## config.mk

```make
export PLATFORM = asap7
export DESIGN_NAME = store_narrow_rmw_flat
export DESIGN_NICKNAME = d
export VERILOG_FILES = /design/src/rtl/store_narrow_rmw_if.sv /design/src/rtl/store_narrow_rmw.sv /design/src/flat_wrapper.sv
export SDC_FILE = /design/constraint.sdc
export NUM_CORES = 1
export LEC_CHECK = 0
export BUFFER_PORTS_ARGS = -buffer_cell BUFx2_ASAP7_75t_R
export CAP_MARGIN = 0
export CORE_MARGIN = 1
export CORE_UTILIZATION = 57
export CORNER = WC
export CTS_BUF_LIST = BUFx4_ASAP7_75t_R BUFx8_ASAP7_75t_R
export DETAILED_ROUTE_END_ITERATION = 12
export GPL_TIMING_DRIVEN = 0
export PLACE_DENSITY = 0.91
export SLEW_MARGIN = 20
export SYNTH_ARGS = -nofsm -noshare
export SYNTH_HDL_FRONTEND = slang
export SYNTH_SLANG_ARGS = --single-unit
```

## constraint.sdc

```tcl
# times in ps, capacitances in fF
create_clock -name clk -period 490 [get_ports clk]
set_input_delay 24.5 -clock clk [delete_from_list [all_inputs] [get_ports clk]]
set_output_delay 24.5 -clock clk [all_outputs]
set_load 1 [all_outputs]
```

## src/rtl/store_narrow_rmw_if.sv

```systemverilog
// Word-memory bus between the store narrowing unit and the data memory.
// The master side issues read/write requests; the slave side is the memory.
interface store_narrow_rmw_if;
  logic [31:0] mem_addr;
  logic        mem_re;
  logic [31:0] mem_rdata;
  logic        mem_rvalid;
  logic        mem_we;
  logic [31:0] mem_wdata;
  logic        mem_wready;

  modport master (
    output mem_addr,
    output mem_re,
    output mem_we,
    output mem_wdata,
    input  mem_rdata,
    input  mem_rvalid,
    input  mem_wready
  );

  modport slave (
    input  mem_addr,
    input  mem_re,
    input  mem_we,
    input  mem_wdata,
    output mem_rdata,
    output mem_rvalid,
    output mem_wready
  );
endinterface

```

## src/rtl/store_narrow_rmw.sv

```systemverilog
// Store narrowing unit: takes a sb/sh/sw request from the store stage and
// turns it into word-memory traffic. Word stores write straight through;
// byte and halfword stores read the containing word, merge the new lane in
// and write the whole word back. The CPU is held off with busy until the
// done pulse; misaligned or illegal requests and memory timeouts end with
// err alongside done.
module store_narrow_rmw #(
  parameter int TIMEOUT = 16
) (
  input  logic                clk,
  input  logic                reset,
  input  logic                start,
  input  logic [1:0]          op,
  input  logic [31:0]         addr,
  input  logic [31:0]         wdata,
  output logic                busy,
  output logic                done,
  output logic                err,
  store_narrow_rmw_if.master  bus
);

  localparam logic [1:0] OP_WORD = 2'b00;
  localparam logic [1:0] OP_HALF = 2'b01;
  localparam logic [1:0] OP_BYTE = 2'b10;

  localparam logic [2:0] S_IDLE  = 3'd0;
  localparam logic [2:0] S_READ  = 3'd1;
  localparam logic [2:0] S_WRITE = 3'd2;
  localparam logic [2:0] S_DONE  = 3'd3;
  localparam logic [2:0] S_ERR   = 3'd4;

  // The counter only has to reach TIMEOUT-1, so log2(TIMEOUT) bits suffice.
  localparam int CW = (TIMEOUT > 1) ? $clog2(TIMEOUT) : 1;
  localparam logic [CW-1:0] TMO_LAST = CW'(TIMEOUT - 1);

  logic [2:0]    state;
  logic [1:0]    op_q;
  logic [31:0]   addr_q;
  logic [31:0]   wdata_q;
  logic [31:0]   merged_q;
  logic [CW-1:0] tmo_cnt;

  logic          req_illegal;
  logic          tmo_last;
  logic [31:0]   merged;

  // Alignment and opcode legality are judged on the live request so that a
  // bad store goes to ERR without ever touching memory.
  assign req_illegal = (op == 2'b11) ||
                       ((op == OP_HALF) && addr[0]) ||
                       ((op == OP_WORD) && (addr[1:0] != 2'b00));

  assign tmo_last = (tmo_cnt == TMO_LAST);

  // Replace the addressed little-endian lane of the fetched word with the
  // narrowed store operand; every other bit keeps the memory contents.
  always_comb begin
    merged = bus.mem_rdata;
    if (op_q == OP_BYTE) begin
      case (addr_q[1:0])
        2'd0:    merged[7:0]   = wdata_q[7:0];
        2'd1:    merged[15:8]  = wdata_q[7:0];
        2'd2:    merged[23:16] = wdata_q[7:0];
        default: merged[31:24] = wdata_q[7:0];
      endcase
    end else if (op_q == OP_HALF) begin
      if (addr_q[1]) merged[31:16] = wdata_q[15:0];
      else           merged[15:0]  = wdata_q[15:0];
    end
  end

  // Main control FSM with request latching, merge capture and timeout count.
  always_ff @(posedge clk) begin
    if (reset) begin
      state    <= S_IDLE;
      op_q     <= 2'b00;
      addr_q   <= 32'd0;
      wdata_q  <= 32'd0;
      merged_q <= 32'd0;
      tmo_cnt  <= '0;
    end else begin
      case (state)
        S_IDLE: begin
          if (start) begin
            op_q    <= op;
            addr_q  <= addr;
            wdata_q <= wdata;
            tmo_cnt <= '0;
            if (req_illegal)          state <= S_ERR;
            else if (op == OP_WORD)   state <= S_WRITE;
            else                      state <= S_READ;
          end
        end
        S_READ: begin
          if (bus.mem_rvalid) begin
            merged_q <= merged;
            tmo_cnt  <= '0;
            state    <= S_WRITE;
          end else if (tmo_last) begin
            state <= S_ERR;
          end else begin
            tmo_cnt <= tmo_cnt + 1'b1;
          end
        end
        S_WRITE: begin
          if (bus.mem_wready) begin
            state <= S_DONE;
          end else if (tmo_last) begin
            state <= S_ERR;
          end else begin
            tmo_cnt <= tmo_cnt + 1'b1;
          end
        end
        S_DONE:  state <= S_IDLE;
        S_ERR:   state <= S_IDLE;
        default: state <= S_IDLE;
      endcase
    end
  end

  // Outputs decode directly from the state register, so a reset or timeout
  // drops the requests on the very edge that changes state and re/we can
  // never overlap.
  assign busy  = (state != S_IDLE);
  assign done  = (state == S_DONE) || (state == S_ERR);
  assign err   = (state == S_ERR);

  assign bus.mem_re    = (state == S_READ);
  assign bus.mem_we    = (state == S_WRITE);
  assign bus.mem_addr  = {addr_q[31:2], 2'b00};
  assign bus.mem_wdata = (op_q == OP_WORD) ? wdata_q : merged_q;

endmodule

```

## src/flat_wrapper.sv

```systemverilog
// flat-port wrapper written by rule: the top's interface ports become plain ports
module store_narrow_rmw_flat 
#(
  parameter int TIMEOUT = 16
)
  (clk, reset, start, op, addr, wdata, busy, done, err, bus_mem_addr, bus_mem_re, bus_mem_we, bus_mem_wdata, bus_mem_rdata, bus_mem_rvalid, bus_mem_wready);
  store_narrow_rmw_if bus_i ();
  input  logic clk;
  input  logic reset;
  input  logic start;
  input  logic [1:0] op;
  input  logic [31:0] addr;
  input  logic [31:0] wdata;
  output logic busy;
  output logic done;
  output logic err;
  output wire logic [$bits(bus_i.mem_addr)-1:0] bus_mem_addr;
  output wire logic [$bits(bus_i.mem_re)-1:0] bus_mem_re;
  output wire logic [$bits(bus_i.mem_we)-1:0] bus_mem_we;
  output wire logic [$bits(bus_i.mem_wdata)-1:0] bus_mem_wdata;
  input wire logic [$bits(bus_i.mem_rdata)-1:0] bus_mem_rdata;
  input wire logic [$bits(bus_i.mem_rvalid)-1:0] bus_mem_rvalid;
  input wire logic [$bits(bus_i.mem_wready)-1:0] bus_mem_wready;
  assign bus_mem_addr = bus_i.mem_addr;
  assign bus_mem_re = bus_i.mem_re;
  assign bus_mem_we = bus_i.mem_we;
  assign bus_mem_wdata = bus_i.mem_wdata;
  assign bus_i.mem_rdata = bus_mem_rdata;
  assign bus_i.mem_rvalid = bus_mem_rvalid;
  assign bus_i.mem_wready = bus_mem_wready;
  store_narrow_rmw #(.TIMEOUT(TIMEOUT)) u_core (.clk(clk), .reset(reset), .start(start), .op(op), .addr(addr), .wdata(wdata), .busy(busy), .done(done), .err(err), .bus(bus_i));
endmodule
```

==> flow_metrics.py <==
metrics = {
    "critical_path": {
        "rr_endpoint": "u_core.wdata_q[1]",
        "r2r_slack_ps": 65,
        "critPathMaxFanout": 16,
        "critPathKind": "register to primary output",
        "r2r_start": "u_core.state[1]",
        "rr_worst_depth": 6,
        "worstSetupEndpointType": "primary output",
        "startpoint_type": "register",
        "worstPathArrival_ps": 448,
        "critPathRequiredTime_ps": 466,
    },
    "global_route": {
        "grt_pass1_wl_um": 4180,
        "grt_pass1_vias": 8706,
        "grt_overflow": 0,
        "grt_start_max_net_pins": 24,
        "grtUsageTotal_pct": 13.5,
    },
    "timing": {
        "slew_violations": 0,
        "timing.hold.ws_ps": 4.12,
        "finalHoldViolCount": 0,
        "fin_worst_skew_ps": 9.97,
        "rsz0062_at_grt": "no",
        "slew_headroom_pct": 56.5,
        "worst_slew_pin_slew_ps": 139,
        "post-route-min-period_ps": 473,
        "finalCritPeriodShare_pct": 96.5,
        "setup-tns-final_ps": 0,
        "setup_violations": 0,
        "fmax_mhz": 2120,
    },
    "clock_network": {
        "cts.sinks": 105,
        "numCtsBuffers": 9,
        "cts_tree": "built",
        "clock_latency_ps": 108,
        "cts.path.max_buffers": 2,
        "cts_htree_levels": 3,
        "clk_pin_slew_worst_paths_ps": 61,
        "root_buffer": "BUFx4",
    },
    "power": {
        "p_sw_share_pct": 36.0,
        "pwr-share-comb_pct": 43.8,
        "p_switching_mw": 0.237,
        "ir_worst_vdd_mv": 2.02,
        "clkPwrFrac_pct": 19.8,
        "intPower_mw": 0.420,
        "seq_power_share_pct": 36.4,
        "leakage_nw": 1640,
        "p_per_area_nw_per_um2": 4980,
    },
    "route": {
        "first_pass_iters": 4,
        "wirelength_um": 2740,
        "dr_wl_m4_um": 374,
        "wl_per_cell_um": 2.15,
        "drt-m2-wl_um": 863,
        "drt_iter0_markers": 236,
        "vias_per_cell": 7.23,
        "ant_nets": 0,
        "num_vias": 9214,
        "drc_errors": 0,
        "wl_m3_um": 1380,
    },
    "job": {
        "max_cap_viol_count": 0,
    },
    "hold_path": {
        "hold_end": "u_core.merged_q[9]",
        "hp-class": "input port to register",
        "whs_path_depth": 5,
        "hp-start": "bus_mem_rdata[9]",
    },
    "floorplanning": {
        "die_w_um": 15.6,
        "num_rows": 49,
        "pin_count": 172,
        "fp.dieArea_um2": 242,
        "start_util_pct": 58.7,
        "fp.dieH_um": 15.6,
        "core_area_um2": 179,
    },
    "place": {
        "port_buffers": 167,
        "dp.cells": 1138,
        "dp_hpwl_um": 1960,
        "globalplace.congestion": 0.624,
    },
    "yosys": {
        "synth_top_area_share_pct": 29.2,
        "synthTopCellsByArea": "DFFHQNx1, OA211x2, BUFx2",
        "synth-seq-cells": 105,
        "yosysTopAreaCell": "DFFHQNx1",
        "synthCells": 872,
        "synth_cell_types": 33,
        "ys_warn_count": 1,
        "syn_area_per_cell_um2": 0.120,
        "ys_seq_area_share_pct": 29.2,
        "netlist_area_um2": 105,
    },
    "finish": {
        "nFillCells": 856,
        "drive_gt1_share_pct": 56.8,
        "finalNonFillerCells": 1274,
        "seq_area_um2": 30.6,
        "multiInputGateArea_um2": 56.2,
        "diodes": 0,
        "syn_to_final_growth_pct": 26.2,
        "nets": 1274,
    },
    "status": {
        "status": "complete, no violations",
    },
}
[metal layers]
| metal | vias to the layer above | track usage, % | part of all wire (%) |
|---|---|---|---|
| M6 | 0 | 0 | 0 |
| M5 | 2 | 3.88 | 4.2 |
| M7 | - | 0 | 0 |
| M4 | 126 | 4.62 | 14 |
| M1 | 3542 | - | - |
| M2 | 4763 | 27.8 | 32 |
| M3 | 781 | 28.9 | 51 |
[worst max-delay path, stage by stage (launching register included)]
cell      delay (ps)
DFFHQNx1          90
BUFx4f            50
BUFx4f            53
NAND2x2           38
BUFx6f            45
AOI21x1           20
BUFx2             34
[cell type report]
class	instances	share of cell area, %
Buffer	180	11.5
Clock inverter	7	1.70
Timing Repair Buffer	288	15.9
Inverter	73	2.47
Multi-Input combinational cell	512	42.5
Tap cell	98	2.16
Tie cell	2	0.0661
Sequential cell	105	23.1
Clock buffer	9	0.694
[sequential cells by signal, summed over array words and instances (netlist names)]
signal and count:
u_core.addr_q 32, u_core.merged_q 32, u_core.op_q 2, u_core.state 3
u_core.tmo_cnt 4, u_core.wdata_q 32
[stage by stage]
step                power [mW]  util (%)  setup slack, ps  cell area, µm²
finish                   0.658      74.1             17.3             132
detailed placement       0.516      67.1             77.9             120
global placement         0.513      67.1             83.3             120
global route             0.677      74.1             2.06             132
CTS                      0.654      73.6             9.22             131
floorplan                0.452         -              115             105
[synthesized netlist by cell type]
master	count
AND3x4	1
BUFx2	119
OA31x2	16
INVx1	70
AND3x1	44
INVx3	2
NAND2x2	1
OR2x2	10
AO21x1	43
DFFHQNx1	105
BUFx3	50
AO22x1	1
OA21x2	21
OA221x2	2
AND5x1	1
OR4x2	1
BUFx6f	11
AND2x2	25
AO32x1	14
NOR2x1	15
NAND2x1	69
NOR3x1	1
OR4x1	2
OA211x2	95
OR3x1	50
AO221x1	8
OAI21x1	10
AOI21x1	57
BUFx4f	1
AOI211x1	17
INVx2	1
TIELOx1	1
AO31x2	8
[power groups by stage]
stage,clock [mW],sequential (mW),combinational [mW]
after global placement,0,0.247,0.265
after global routing,0.137,0.241,0.300
after floorplan,0,0.245,0.206
after detailed placement,0,0.248,0.268
final,0.130,0.240,0.289
after CTS,0.131,0.239,0.284
[logic make-up (layout without fill, tap and decap cells)]
logic type             after synthesis  count (layout)  share of synthesized area (%)
AOI/OAI and AO/OA                  292             292                           34.9
buffers and inverters              254             557                           17.2
DFF                                105             105                           29.2
other                                1               2                         0.0417
and+or+nand+nor                    220             220                           18.7
[worst max path at each step]
stage / startpoint / end / slack (ps) / cells after the start
2_1_floorplan: u_core.state[1] / u_core.wdata_q[10] / 115 / 6
3_3_place_gp: u_core.op_q[0] / bus_mem_wdata[12] / 83 / 7
3_5_place_dp: u_core.state[1] / u_core.wdata_q[1] / 78 / 6
4_1_cts: u_core.op_q[1] / bus_mem_wdata[31] / 9 / 6
5_1_grt: u_core.op_q[0] / bus_mem_wdata[13] / 2 / 6
6_report: u_core.op_q[0] / bus_mem_wdata[13] / 17 / 6
[cells in the final DEF (no fill, tap or decap), types with 2 or more instances in the layout]
cell        instances
AND2x2             25
AND3x1             44
AO21x1             43
AO221x1             8
AO31x2              8
AO32x1             14
AOI211x1           17
AOI21x1            57
BUFx2             398
BUFx3              51
BUFx4               9
BUFx4f              3
BUFx6f             16
CKINVDCx10          2
CKINVDCx11          2
DFFHQNx1          105
INVx1              70
INVx3               2
NAND2x1            68
NAND2x2             2
NOR2x1             15
OA211x2            95
OA21x2             21
OA221x2             2
OA31x2             16
OAI21x1            10
OR2x2              10
OR3x1              50
OR4x1               2
TIELOx1             2
[timing repair]
item	4_1_cts	5_1_grt
setup buffers	1	0
hold endpoints to repair	103	10
pin swaps	1	0
hold buffers	110	10
gates resized for setup	14	8
endpoints found under the setup margin	31	32
No activity file was read; power rests on OpenSTA's default activity.
